<file path="config.mk">
export PLATFORM = asap7
export DESIGN_NAME = pipe_stage_skid
export DESIGN_NICKNAME = d
export VERILOG_FILES = /design/src/rtl/pipe_stage_pkg.sv /design/src/rtl/pipe_sat_counter.sv /design/src/rtl/pipe_stage_skid.sv
export SDC_FILE = /design/constraint.sdc
export NUM_CORES = 1
export LEC_CHECK = 0
export BUFFER_PORTS_ARGS = -buffer_cell BUFx4_ASAP7_75t_R
export CELL_PAD_IN_SITES_DETAIL_PLACEMENT = 0
export CELL_PAD_IN_SITES_GLOBAL_PLACEMENT = 1
export CORE_ASPECT_RATIO = 1.5
export CORE_MARGIN = 1
export CORE_UTILIZATION = 45
export CORNER = BC
export DETAILED_ROUTE_END_ITERATION = 6
export PLACE_DENSITY = 0.79
export SLEW_MARGIN = 5
export SYNTH_ARGS = -nofsm -noshare
export SYNTH_HDL_FRONTEND = slang
export SYNTH_SLANG_ARGS = --single-unit
export TNS_END_PERCENT = 50
</file>
<file path="constraint.sdc">
# times in ps, capacitances in fF
create_clock -name Clk -period 290 [get_ports Clk]
set_clock_uncertainty 10 [all_clocks]
set_input_delay 43.5 -clock Clk [delete_from_list [all_inputs] [get_ports Clk]]
set_output_delay 43.5 -clock Clk [all_outputs]
set_load 1 [all_outputs]
</file>
<file path="src/rtl/pipe_stage_pkg.sv">
// ============================================================================
// Module  : pipe_stage_pkg
// Brief   : Shared state encoding and default widths for the elastic stage.
// Revision: 1.0
// ============================================================================
`default_nettype none

package pipe_stage_pkg;

    localparam int DEF_DATA_W = 101;
    localparam int DEF_CTRL_W = 3;
    localparam int DEF_CNT_W  = 16;

    typedef enum logic [1:0] {
        EMPTY = 2'd0,
        BUSY  = 2'd1,
        FULL  = 2'd2
    } stage_state_t;

    // A cycle is starved when the consumer could take a beat but none is offered.
    function automatic logic is_starved(input logic valid, input logic ready);
        return ready & ~valid;
    endfunction

endpackage : pipe_stage_pkg

`default_nettype wire

</file>
<file path="src/rtl/pipe_sat_counter.sv">
// ============================================================================
// Module  : pipe_sat_counter
// Brief   : Saturating event counter with synchronous clear (clear wins).
// Revision: 1.0
// ============================================================================
`default_nettype none

module pipe_sat_counter #(
    parameter int CNT_W = 16
) (
    input  logic             Clk,
    input  logic             Reset,
    input  logic             inc,
    input  logic             clr,
    output logic [CNT_W-1:0] count
);

    localparam logic [CNT_W-1:0] C_MAX = {CNT_W{1'b1}};

    logic [CNT_W-1:0] r_count;

    always_ff @(posedge Clk or negedge Reset) begin
        if (!Reset) begin
            r_count <= '0;
        end else if (clr) begin
            r_count <= '0;
        end else if (inc && (r_count != C_MAX)) begin
            r_count <= r_count + CNT_W'(1);
        end
    end

    assign count = r_count;

endmodule : pipe_sat_counter

`default_nettype wire

</file>
<file path="src/rtl/pipe_stage_skid.sv">
// ============================================================================
// Module  : pipe_stage_skid
// Brief   : Elastic pipeline stage, 2-entry skid buffer, registered in_ready.
// Revision: 1.0
// ============================================================================
`default_nettype none

module pipe_stage_skid
    import pipe_stage_pkg::*;
#(
    parameter int DATA_W = DEF_DATA_W,
    parameter int CTRL_W = DEF_CTRL_W,
    parameter int CNT_W  = DEF_CNT_W
) (
    input  logic              Clk,
    input  logic              Reset,
    input  logic              flush,
    input  logic              clr_stats,
    input  logic              in_valid,
    output logic              in_ready,
    input  logic [CTRL_W-1:0] in_ctrl,
    input  logic [DATA_W-1:0] in_data,
    output logic              out_valid,
    input  logic              out_ready,
    output logic [CTRL_W-1:0] out_ctrl,
    output logic [DATA_W-1:0] out_data,
    output logic [CNT_W-1:0]  bubble_cnt
);

    stage_state_t      r_state;
    stage_state_t      w_next_state;
    logic              r_in_ready;
    logic [CTRL_W-1:0] r_m_ctrl;
    logic [DATA_W-1:0] r_m_data;
    logic [CTRL_W-1:0] r_s_ctrl;
    logic [DATA_W-1:0] r_s_data;

    logic w_in_fire;
    logic w_out_valid;
    logic w_out_fire;

    assign w_in_fire   = in_valid & r_in_ready;
    assign w_out_valid = (r_state != EMPTY);
    assign w_out_fire  = w_out_valid & out_ready;

    always_comb begin
        w_next_state = r_state;
        if (flush) begin
            w_next_state = EMPTY;
        end else begin
            case (r_state)
                EMPTY: if (w_in_fire) w_next_state = BUSY;
                BUSY: begin
                    if (w_in_fire && !w_out_fire)      w_next_state = FULL;
                    else if (!w_in_fire && w_out_fire) w_next_state = EMPTY;
                end
                FULL:    if (w_out_fire) w_next_state = BUSY;
                default: w_next_state = EMPTY;
            endcase
        end
    end

    // M always drives the outputs; S only catches the beat accepted while M stalls.
    always_ff @(posedge Clk or negedge Reset) begin
        if (!Reset) begin
            r_state    <= EMPTY;
            r_in_ready <= 1'b0;
            r_m_ctrl   <= '0;
            r_m_data   <= '0;
            r_s_ctrl   <= '0;
            r_s_data   <= '0;
        end else begin
            r_state    <= w_next_state;
            r_in_ready <= (w_next_state != FULL);
            if (flush) begin
                r_m_ctrl <= '0;
                r_s_ctrl <= '0;
            end else begin
                case (r_state)
                    EMPTY: begin
                        if (w_in_fire) begin
                            r_m_ctrl <= in_ctrl;
                            r_m_data <= in_data;
                        end
                    end
                    BUSY: begin
                        if (w_in_fire && !w_out_fire) begin
                            r_s_ctrl <= in_ctrl;
                            r_s_data <= in_data;
                        end else if (!w_in_fire && w_out_fire) begin
                            r_m_ctrl <= '0;
                        end else if (w_in_fire && w_out_fire) begin
                            r_m_ctrl <= in_ctrl;
                            r_m_data <= in_data;
                        end
                    end
                    FULL: begin
                        if (w_out_fire) begin
                            r_m_ctrl <= r_s_ctrl;
                            r_m_data <= r_s_data;
                            r_s_ctrl <= '0;
                        end
                    end
                    default: begin
                        r_m_ctrl <= '0;
                        r_s_ctrl <= '0;
                    end
                endcase
            end
        end
    end

    assign in_ready  = r_in_ready;
    assign out_valid = w_out_valid;
    assign out_ctrl  = r_m_ctrl;
    assign out_data  = r_m_data;

    pipe_sat_counter #(
        .CNT_W (CNT_W)
    ) u_bubble_cnt (
        .Clk   (Clk),
        .Reset (Reset),
        .inc   (is_starved(w_out_valid, out_ready)),
        .clr   (clr_stats),
        .count (bubble_cnt)
    );

endmodule : pipe_stage_skid

`default_nettype wire
</file>
After elaboration in Yosys (flattened, before gate mapping)

Cells that the tools add are included.

Bits of input ports: 110
Bits in registers: 227
Output and inout port bits: 122

Mux-type cells: 25
Bitwise gates (word level): 5
Reductions and logical operators: 14
Eq/ne operators: 15
$add $sub $neg: 1

Operators by type and width:

| cell                                                | count |
|---|---|
| 2-to-1 mux 101 bit                                  | 5 |
| one-hot mux 101 bit (3 select lines)                | 1 |
| 2-to-1 mux 16 bit                                   | 2 |
| 2-to-1 mux 3 bit                                    | 9 |
| one-hot mux 3 bit (3 select lines)                  | 2 |
| adder 16 x 1 -> 16 bit, second input constant       | 1 |
| inequality test 16 bit, second input constant       | 1 |
| inequality test 2 bit, second input constant        | 7 |
| inequality test 3 bit, second input constant        | 4 |
| 2-to-1 mux 2 bit                                    | 5 |
| AND reduction 7 bit                                 | 1 |
| one-hot mux 2 bit (3 select lines)                  | 1 |
| AND reduction 3 bit                                 | 2 |
| logical AND 1 bit                                   | 4 |
| inequality test 4 bit, second input constant        | 1 |
| AND reduction 4 bit                                 | 1 |
| nonzero test 2 bit                                  | 2 |
| bitwise AND 1 bit                                   | 3 |
| nonzero test 3 bit                                  | 1 |
| equality test 2 x 1 -> 1 bit, second input constant | 1 |
| equality test 2 bit, second input constant          | 1 |
| zero test 1 bit                                     | 2 |
| zero test 2 bit                                     | 1 |
| inverter 1 bit                                      | 2 |

Longest topological paths before layout

Gate-level depths: netlist (run 1).

Depth in word-level cells: 8
Mapped depth: 8
Gate-level depth less buffers: 5

Hierarchy

From an unflattened synthesis (run 1), not the netlist that was laid out.

Cells, all modules: 1280
Area total of the unflattened synthesis: 176.024 um^2

By module, submodules not included:

| module           | instances | cells each | sequential area each (um^2) | area each (um^2) |
|---|---|---|---|---|
| pipe_stage_skid  | 1         | 1187       | 79.986                      | 163.165 |
| pipe_sat_counter | 1         | 93         | 6.065                       | 12.860 |

Worst setup path after synthesis (run 1)

Ideal clock, no wire load.

Path kind: reg2reg
From: register u_bubble_cnt.r_count[6] (netlist: u_bubble_cnt.count[6])
To: register u_bubble_cnt.r_count[15] (netlist: u_bubble_cnt.count[15])
Cell stages (with the launch flop): 6
Buffers on the path: 0
Data arrival time: 187.6 ps
Library setup time: 15.1 ps
Data required time: 264.9 ps
Path slack: 77.4 ps
Cells stage by stage: DFFASRHQNx1 OR4x1 OR5x2 OR3x1 OR3x1 AOI21x1

Longest elaborated chain between the ends: 3
Elaborated cells on any way between the ends: 6
Those cells by class: add/sub (1); eq/ne (1); mux (2); reduce/logical (2)

RTL lines:

| element                                                                 | RTL line                                       | source |
|---|---|---|
| from (decl)                                                             | pipe_sat_counter.sv:20                         | `logic [CNT_W-1:0] r_count;` |
| from (signal assigned)                                                  | pipe_sat_counter.sv:28                         | `r_count <= r_count + CNT_W'(1);` |
| adder 16 x 1 -> 16 bit / inequality test 16 bit (equally long branches) | pipe_sat_counter.sv:28, pipe_sat_counter.sv:27 |  |
| 2-to-1 mux 16 bit / logical AND 1 bit (equally long branches)           | pipe_sat_counter.sv:27                         | `end else if (inc && (r_count != C_MAX)) begin` |
| 2-to-1 mux 16 bit / nonzero test 2 bit (equally long branches)          | -                                              |  |

Parallel ways exist; a longest one is shown, timed or not. The select of a mux whose other input is x is not followed.
A chain may end at the register's enable or synchronous reset.

Worst setup path in the final report (run 1)

From: register r_state[0]
To: register r_s_data[9]

Longest elaborated chain between the ends: 5
Elaborated cells on any way between the ends: 6
Those cells by class: eq/ne (1); bitwise (1); reduce/logical (4)

RTL lines:

| element                           | RTL line              | source |
|---|---|---|
| from (decl)                       | pipe_stage_skid.sv:30 | `stage_state_t r_state;` |
| from (signal assigned)            | pipe_stage_skid.sv:73 | `r_state <= w_next_state;` |
| nonzero test 2 bit                | pipe_stage_skid.sv:43 | `assign w_out_valid = (r_state != EMPTY);` |
| bitwise AND 1 bit                 | pipe_stage_skid.sv:44 | `assign w_out_fire = w_out_valid & out_ready;` |
| zero test 1 bit                   | pipe_stage_skid.sv:87 | `if (w_in_fire && !w_out_fire) begin` |
| logical AND 1 bit                 | pipe_stage_skid.sv:87 |  |
| AND reduction 3 bit (no line) (*) | -                     |  |
| to (signal assigned)              | pipe_stage_skid.sv:89 | `r_s_data <= in_data;` |
| to (decl)                         | pipe_stage_skid.sv:36 | `logic [DATA_W-1:0] r_s_data;` |

Every way passes the cells marked *; elsewhere a longest branch is shown, timed or not.

==> impl_metrics.csv, run 1 <==
group,metric,value,unit
status,status,"finished, final reports clean",
yosys,synthCells,1134,
yosys,ys_types,33,
drt,vias,11600,
finish,finish.utilization,59.8,%
placed_design,post-place-ws,52.3,ps
timing,relSlewSlack,38.7,%
yosys,synth_area,163,sq um
global_route,grt_pass1_vias,10800,
yosys,ys_ff_latch,227,
timing,post-route-period-util,85.4,%
min_path,min_path_type,"in2reg",
clock_tree,postCtsResizedCells,0,
floorplan,fp.dieH,25.3,microns
drt,first_pass_iters,4,
finish,finalInstanceArea,215,sq um
timing,fmax,4040,MHz
timing,setup_viol,0,
yosys,synthArstFlopShare,100,%
drt,wl_m4,304,microns
yosys,yosys_warnings,1,
yosys,seq_area_frac_synth,52.7,%
global_route,grt_max_degree,65,
clock_tree,htreeDepth,1,
worst_setup_path,path_cells,"BUFx3, INVx2, AND4x2, BUFx6f, NOR2x1, AO21x1",
placed_design,placedInstanceArea,201,sq um
drt,postRouteAntennaNets,0,
finish,layout-drive-gt1-share,33.1,%
drt,wl_m2,1310,microns
clock_tree,cts_buffers,13,
timing,layout_setup_ws,42.3,ps
finish,diodes,0,
worst_setup_path,slowest_stage,"DFFASRHQNx1",
pwr,ir_worst_vdd,7520,uV
worst_setup_path,cp-start-kind,"register",
floorplan,die_area,445,sq um
yosys,synth.area.top_cells,"DFFASRHQNx1 (53%), NOR2x1 (11%), AO21x1 (11%)",
yosys,synth_flop_cell,"DFFASRHQNx1",
floorplan,row_count,86,
worst_setup_path,setup.worst_path.class,"reg2reg",
worst_setup_path,cp.arrival,294,ps
timing,drv_slew,0,
drt,routed_wl,3410,microns
clock_tree,clkSinkCount,227,
clock_tree,clk_pin_slew,15,ps
worst_setup_path,critical_path.max_stage_delay,58,ps
pwr,power_density,16700,nW/um^2
yosys,synth_xor_area_share,0.714,%
drt,drtIter0Drc,245,
global_route,grt_pass1_wl,5460,microns
drt,post_drt_wl_per_cell,1.80,microns
floorplan,core,360,sq um
global_route,grt_overflow,0,
timing,tightestPinTransition,196,ps
flow_run,max_cap_viol_count,0,
yosys,synth_area_leader_cell,"DFFASRHQNx1",
timing,rsz0062_at_grt,"false",
placed_design,gp_congestion,0.541,
clock_tree,clock_latency,62,ps
finish,syn_to_final_growth,31.7,%
worst_setup_path,end_kind,"register",
timing,setup_tns,0,ps
drt,drcViolationCount,0,
timing,whs,2.25,ps
yosys,synth-simple-area-share,19.7,%
finish,num-fill-cells,1890,
yosys,synth_comb_area_leader,"simple AND/OR/NAND/NOR gates",
yosys,synth_top_area_share,52.7,%
placed_design,io_buffers,231,
timing,hold_viol_final,0,
worst_setup_path,worstPathRequired,336,ps
floorplan,die_x,17.6,microns
global_route,grt_usage,9.22,%
placed_design,dp_hpwl,2500,microns
yosys,synth_most_common_cell,"DFFASRHQNx1",
drt,wl_m3,1690,microns
worst_setup_path,crit_fanout,33,
floorplan,initial_utilization,45.4,%
floorplan,io_pins,232,
clock_tree,clk_path_buf_depth,3,
drt,viasPerCell,6.14,
clock_tree,cts_tree,"done",
pwr,cellLeakagePower,0.107,uW
clock_tree,root_buffer,"BUFx8",
yosys,synth_fa_ha_area_share,0,%
yosys,netlist_top_cells_count,"DFFASRHQNx1 (227), NOR2x1 (210), AO21x1 (205)",
timing,min_period,248,ps
yosys,syn_avg_cell_area,0.144,sq um
yosys,synth_compound_area_share,19.4,%
finish,layout.nets,1824,
[path summary, 6_finish.rpt]
path | startpoint | end | slack (ps) | cells past startpoint
max | r_state[0] | r_s_data[9] | 42 | 6
min | in_data[95] | r_s_data[95] | 2 | 3
max reg2reg | r_state[0] | r_s_data[9] | 42 | 6
min reg2reg | out_ctrl[2] | out_ctrl[2] | 29 | 1
max in group asynchronous | Reset | out_data[16] | 151 | 4
min in group asynchronous | Reset | out_data[55] | 7 | 3
[logic make-up (layout without fill, tap and decap cells)]
group	Yosys count	in the layout
simple gates	363	363
compound gates	334	334
flops	227	227
buf+inv	202	562
xor+xnor	7	7
other cells	1	227
[critical path: cells and delay by family, from the launching register on]
kind / cells / cell delay (ps)
compound gates: 1 / 18
buf+inv: 3 / 66
flops: 1 / 58
simple gates: 2 / 63
[layer usage]
metal,share of wire (%),track usage [%],vias to the layer above
M6,0,0,0
M7,0,0,-
M3,49,18.7,594
M4,8.9,2.44,113
M5,3.3,2.26,0
M1,-,-,4524
M2,38,21.8,6390
[timing repair]
action	4_1_cts	5_1_grt
hold endpoints to repair	115	7
hold buffers	123	7
setup buffers	0	0
setup endpoints to repair	0	0
[metrics by stage]
stage | total power (uW) | instances
after global routing | 3710 | 1892
after detailed placement | 2730 | 1741
final | 3600 | 1892
after floorplan | 2380 | 1360
after global placement | 2720 | 1741
after CTS | 3620 | 1885
[layout make-up]
class                           instances  area (sq um)  share of cell area, %
Tie cell                              227          9.93                   4.61
Sequential cell                       227          86.1                   40.0
Inverter                              130          5.74                   2.67
Multi-Input combinational cell        704          65.0                   30.2
Tap cell                              172          5.02                   2.33
Timing Repair Buffer                  411          38.4                   17.8
Clock inverter                          3         0.510                  0.237
Clock buffer                           18          4.52                   2.10
[where the power goes]
group	leakage, uW	switching [uW]	internal [uW]
registers	0.0269	250	1450
clock network	0.00464	411	440
logic	0.0757	402	648
total	0.107	1060	2540
[cell usage in the layout, fill, tap and decap left out, drive strengths merged, types with 3 or more instances in the layout]
cell type,instances
OA211,5
AO21,205
BUF,429
OAI22,4
XNOR2,7
OR4,6
TIEHI,227
DFFASRHQN,227
INV,132
AND3,10
AND4,4
NAND2,111
OR3,8
NOR2,210
OA21,110
OAI21,4
AOI22,3
AND2,9
[state kept, by name, indices dropped and copies added (netlist names)]
register            cells
in_ready                1
out_ctrl                3
out_data              101
r_s_ctrl                3
r_s_data              101
r_state                 2
u_bubble_cnt.count     16
No activity file was read; power rests on OpenSTA's default activity.
==> inputs of run 2 (changes only) <==
Settings changed: CORE_UTILIZATION 45 to 46, CTS_BUF_LIST set to BUFx4_ASAP7_75t_R, PLACE_DENSITY 0.79 to 0.8.
==> impl_metrics.csv, run 2 (synthesized netlist as in run 1, its figures left out) <==
group,metric,value,unit
timing,post-route-period-util,91.5,%
floorplan,die_area,436,sq um
drt,drtIter0Drc,216,
timing,whs,5.29,ps
timing,layout_setup_ws,24.5,ps
worst_setup_path,cp-start-kind,"register",
global_route,grt_pass1_vias,11700,
clock_tree,clkSinkCount,227,
drt,vias,12400,
floorplan,io_pins,232,
timing,min_period,265,ps
pwr,cellLeakagePower,0.110,uW
worst_setup_path,critical_path.max_stage_delay,70,ps
global_route,grt_max_degree,49,
worst_setup_path,path_cells,"INVx3, AND3x1, OAI21x1, BUFx6f, BUFx6f, NAND2x1, OA21x2",
floorplan,initial_utilization,46.4,%
finish,final_cell_mix,"BUFx4 (288), DFFASRHQNx1 (227), TIEHIx1 (227)",
drt,wl_m4,368,microns
timing,rsz0062_at_grt,"false",
timing,drv_slew,0,
drt,routed_wl,3580,microns
clock_tree,hold_buffers,219,
worst_setup_path,end_kind,"register",
worst_setup_path,cp_num_buf_inv,3,
finish,finish.utilization,63.2,%
placed_design,dp_hpwl,2440,microns
worst_setup_path,setup.worst_path.class,"reg2reg",
global_route,grt_usage,10.0,%
global_route,grt_pass1_wl,5760,microns
finish,layout-drive-gt1-share,37.7,%
drt,wl_m2,1330,microns
flow_run,max_cap_viol_count,0,
timing,tightestPinTransition,117,ps
drt,viasPerCell,6.13,
timing,relSlewSlack,63.5,%
floorplan,die_x,17.4,microns
clock_tree,clk_path_buf_depth,3,
min_path,min_path_type,"in2reg",
worst_setup_path,crit_fanout,41,
clock_tree,cts_tree,"done",
clock_tree,postCtsResizedCells,0,
pwr,ir_worst_vdd,5790,uV
timing,fmax,3770,MHz
worst_setup_path,crit_top_cell,"BUFx6f",
floorplan,fp.dieH,25.1,microns
status,status,"finished, final reports clean",
finish,syn_to_final_growth,36.1,%
worst_setup_path,cp.arrival,309,ps
clock_tree,clock_latency,70,ps
timing,hold_viol_final,0,
clock_tree,root_buffer,"BUFx4",
drt,post_drt_wl_per_cell,1.78,microns
drt,wl_m3,1750,microns
timing,setup_tns,0,ps
clock_tree,post_cts.repair.setup_buffers,0,
clock_tree,cts_buffers,38,
floorplan,row_count,85,
finish,layout.nets,1929,
worst_setup_path,slowest_stage,"DFFASRHQNx1",
worst_setup_path,worstPathRequired,333,ps
drt,first_pass_iters,3,
finish,diodes,0,
clock_tree,htreeDepth,2,
timing,setup_viol,0,
drt,postRouteAntennaNets,0,
pwr,power_density,16600,nW/um^2
finish,mostFrequentLayoutCell,"BUFx4",
placed_design,gp_congestion,0.551,
clock_tree,clk_pin_slew,14,ps
global_route,grt_overflow,0,
floorplan,core,352,sq um
placed_design,io_buffers,231,
placed_design,post-place-ws,47.0,ps
drt,drcViolationCount,0,
worst_setup_path,cpLargestDelayFamily,"flip-flops",
==> run 2: worst paths after layout <==
check / startpoint / to / slack [ps] / depth (start not counted)
max in group asynchronous: Reset / out_data[33] / 218 / 3
min in group asynchronous: Reset / out_data[17] / 5 / 3
setup reg to reg: r_state[1] / out_data[91] / 25 / 7
hold / removal: flush / r_state[1] / 5 / 4
setup / recovery: r_state[1] / out_data[91] / 25 / 7
hold reg to reg: out_data[1] / out_data[1] / 38 / 2
==> run 2: worst reg2reg max path: stages (launching register included) <==
cell and delay, ps:
DFFASRHQNx1 70, INVx3 22, AND3x1 24, OAI21x1 12, BUFx6f 22, BUFx6f 32, NAND2x1 41, OA21x2 18
==> run 2: per-layer routing <==
layer  share of wire (%)  vias to the layer above  track usage (%)
M4                    10                      144             3.39
M2                    37                     6768             22.8
M1                     -                     4755                -
M3                    49                      688             20.3
M6                     0                        0                0
M5                   3.9                        0             2.74
M7                     0                        -                0
==> run 2: cell type report <==
class	count	area, sq um
multi-input combinational	704	65.0
inverter	130	5.74
fill	1940	130
timing repair buffer	491	44.2
tie	227	9.93
clock buffer	57	5.82
tap	170	4.96
clock inverter	10	0.583
sequential	227	86.1
==> run 2: power by group <==
group	total [uW]	internal (uW)	switching, uW
clock network	909	474	435
logic	1080	666	409
registers	1700	1450	250
==> run 2: metrics by stage <==
stage / instance area, sq um / cells / power (uW)
floorplan: 173 / 1360 / 2380
global placement: 200 / 1730 / 2720
detailed placement: 200 / 1730 / 2730
CTS: 222 / 2016 / 3700
global route: 222 / 2016 / 3810
finish: 222 / 2016 / 3680
==> inputs of run 3 (changes only) <==
Settings changed: ABC_AREA set to 1.
==> impl_metrics.csv, run 3 <==
group,metric,value,unit
drt,vias,13100,
global_route,grt_usage,10.2,%
finish,multiInputGateArea,66.4,sq um
clock_tree,cts_tree,"done",
clock_tree,cts_buffers,37,
yosys,synthCells,1230,
floorplan,initial_utilization,46.5,%
yosys,synth_flop_cell,"DFFASRHQNx1",
timing,min_period,252,ps
yosys,synth_most_common_cell,"AO21x1",
min_path,hp-start,"in_data[88]",
timing,post-route-period-util,86.8,%
worst_setup_path,worstPathRequired,334,ps
min_path,min_path_cells,4,
floorplan,row_count,86,
timing,hold_viol_final,0,
placed_design,io_buffers,231,
timing,rsz0062_at_grt,"false",
placed_design,placedInstanceArea,204,sq um
yosys,yosys_warnings,1,
flow_run,max_cap_viol_count,0,
worst_setup_path,reg2reg_from,"r_state[0]",
drt,post_drt_wl_per_cell,1.81,microns
timing,tightestPinTransition,117,ps
finish,regArea,86.1,sq um
worst_setup_path,reg2reg_slack,38,ps
clock_tree,clk_path_buf_depth,3,
clock_tree,htreeDepth,2,
worst_setup_path,cp.arrival,296,ps
clock_tree,clkSinkCount,227,
clock_tree,root_buffer,"BUFx4",
timing,setup_tns,0,ps
yosys,netlist_top_cells_count,"AO21x1 (326), NOR2x1 (238), DFFASRHQNx1 (227)",
status,status,"finished, final reports clean",
finish,layout.nets,2008,
drt,routed_wl,3780,microns
worst_setup_path,path_cells,"INVx1, AO21x1, AO21x1, NOR2x2, BUFx6f, NOR2x1, AO21x1",
pwr,power_density,16700,nW/um^2
clock_tree,clock_latency,69,ps
drt,postRouteAntennaNets,0,
floorplan,core,360,sq um
min_path,min_path_type,"in2reg",
finish,finish.utilization,62.6,%
timing,setup_viol,0,
worst_setup_path,critical_path.max_stage_delay,65,ps
drt,first_pass_iters,4,
worst_setup_path,crit_top_cell,"AO21x1",
yosys,synth_top_area_share,51.4,%
worst_setup_path,reg2reg_depth,7,
worst_setup_path,cp-start-kind,"register",
timing,drv_slew,0,
finish,finalInstanceArea,225,sq um
timing,fmax,3970,MHz
floorplan,die_x,17.6,microns
placed_design,gp_congestion,0.536,
worst_setup_path,crit_fanout,19,
worst_setup_path,cpLargestDelayFamily,"flip-flops",
floorplan,fp.dieH,25.4,microns
min_path,hold_end,"r_s_data[88]",
finish,num-fill-cells,1998,
worst_setup_path,cp_num_buf_inv,2,
floorplan,die_area,445,sq um
global_route,grt_pass1_vias,12200,
timing,relSlewSlack,63.6,%
yosys,synth_area_leader_cell,"DFFASRHQNx1",
floorplan,io_pins,232,
yosys,synthArstFlopShare,100,%
pwr,cellLeakagePower,0.105,uW
clock_tree,hold_buffers,181,
finish,mostFrequentLayoutCell,"AO21x1",
worst_setup_path,reg2reg_to,"out_data[63]",
finish,syn_to_final_growth,34.7,%
pwr,ir_worst_vdd,6270,uV
drt,drcViolationCount,0,
finish,layout-drive-gt1-share,29.6,%
global_route,grt_pass1_wl,6050,microns
worst_setup_path,setup.worst_path.class,"reg2reg",
placed_design,dp_hpwl,2570,microns
worst_setup_path,slowest_stage,"DFFASRHQNx1",
drt,viasPerCell,6.26,
yosys,synth.area.top_cells,"DFFASRHQNx1 (51%), AO21x1 (17%), NOR2x1 (12%)",
global_route,grt_max_degree,50,
yosys,ys_types,25,
global_route,grt_overflow,0,
yosys,synth_area,167,sq um
placed_design,dp_cells,1823,
drt,drtIter0Drc,251,
finish,diodes,0,
yosys,seq_area_frac_synth,51.4,%
worst_setup_path,end_kind,"register",
yosys,ys_ff_latch,227,
clock_tree,postCtsResizedCells,0,
clock_tree,post_cts.repair.setup_buffers,0,
yosys,syn_avg_cell_area,0.136,sq um
finish,final_cell_mix,"AO21x1 (326), BUFx4 (287), NOR2x1 (238)",
finish,finalNonFillerCells,2094,
clock_tree,clk_pin_slew,14,ps
[run 3: cell count changes after synthesis, sizes merged, moves of 30 or more]
cell / before / now
NAND2: 111 / 13
INV: 130 / 187
AO21: 205 / 326
NOR2: 210 / 240
OA21: 110 / 4
AND3: 10 / 102
[run 3: stage by stage]
stage	total power, uW	worst slack [ps]	hold WS, ps
5_1_grt	3900	27.7	0.0525
3_5_place_dp	2840	42.5	37.2
4_1_cts	3770	40.0	0.0882
2_1_floorplan	2410	72.0	16.6
6_report	3760	38.2	4.10
3_3_place_gp	2820	43.8	36.6
[run 3: worst max-delay path by stage]
stage	start	to	slack, ps	cells past startpoint
global route	r_state[0]	out_data[93]	28	7
floorplan	u_bubble_cnt.count[0]	u_bubble_cnt.count[1]	72	8
global placement	in_valid	r_s_data[92]	44	9
detailed placement	in_valid	r_s_data[92]	43	9
finish	r_state[0]	out_data[63]	38	7
CTS	r_state[0]	out_data[95]	40	7
[run 3: cell type report]
type | count | area share [%]
Sequential cell | 227 | 38.2
Multi-Input combinational cell | 736 | 29.5
Timing Repair Buffer | 482 | 19.4
Tie cell | 227 | 4.41
Inverter | 187 | 3.65
Clock buffer | 56 | 2.54
Tap cell | 172 | 2.23
Clock inverter | 7 | 0.181
[run 3: worst min-delay path, stage by stage]
cell	delay [ps]
BUFx2	11
BUFx4	18
AND3x1	11
AO21x1	12
[run 3: logic make-up (layout without fill, tap and decap cells)]
logic type	Yosys count	after routing	share of synthesized area, %
DFF	227	227	51.4
xor gates and xnor gates	2	2	0.192
other	1	227	0.0261
buffers and inverters	266	732	8.88
and+or+nand+nor	379	379	20.4
AOI/OAI and AO/OA	355	355	19.1
[run 3: per-layer routing]
metal,track usage [%],routed length (microns),vias to the layer above
M2,23.5,1410,7201
M3,20.8,1870,739
M1,-,-,5025
M4,3.02,366,138
M5,2.81,136,0
M7,0,0,-
M6,0,0,0
[run 3: where the power goes]
group | switching [uW] | internal [uW] | leakage, uW
Combinational | 503 | 706 | 0.0746
Clock | 422 | 462 | 0.00449
Sequential | 229 | 1440 | 0.0258
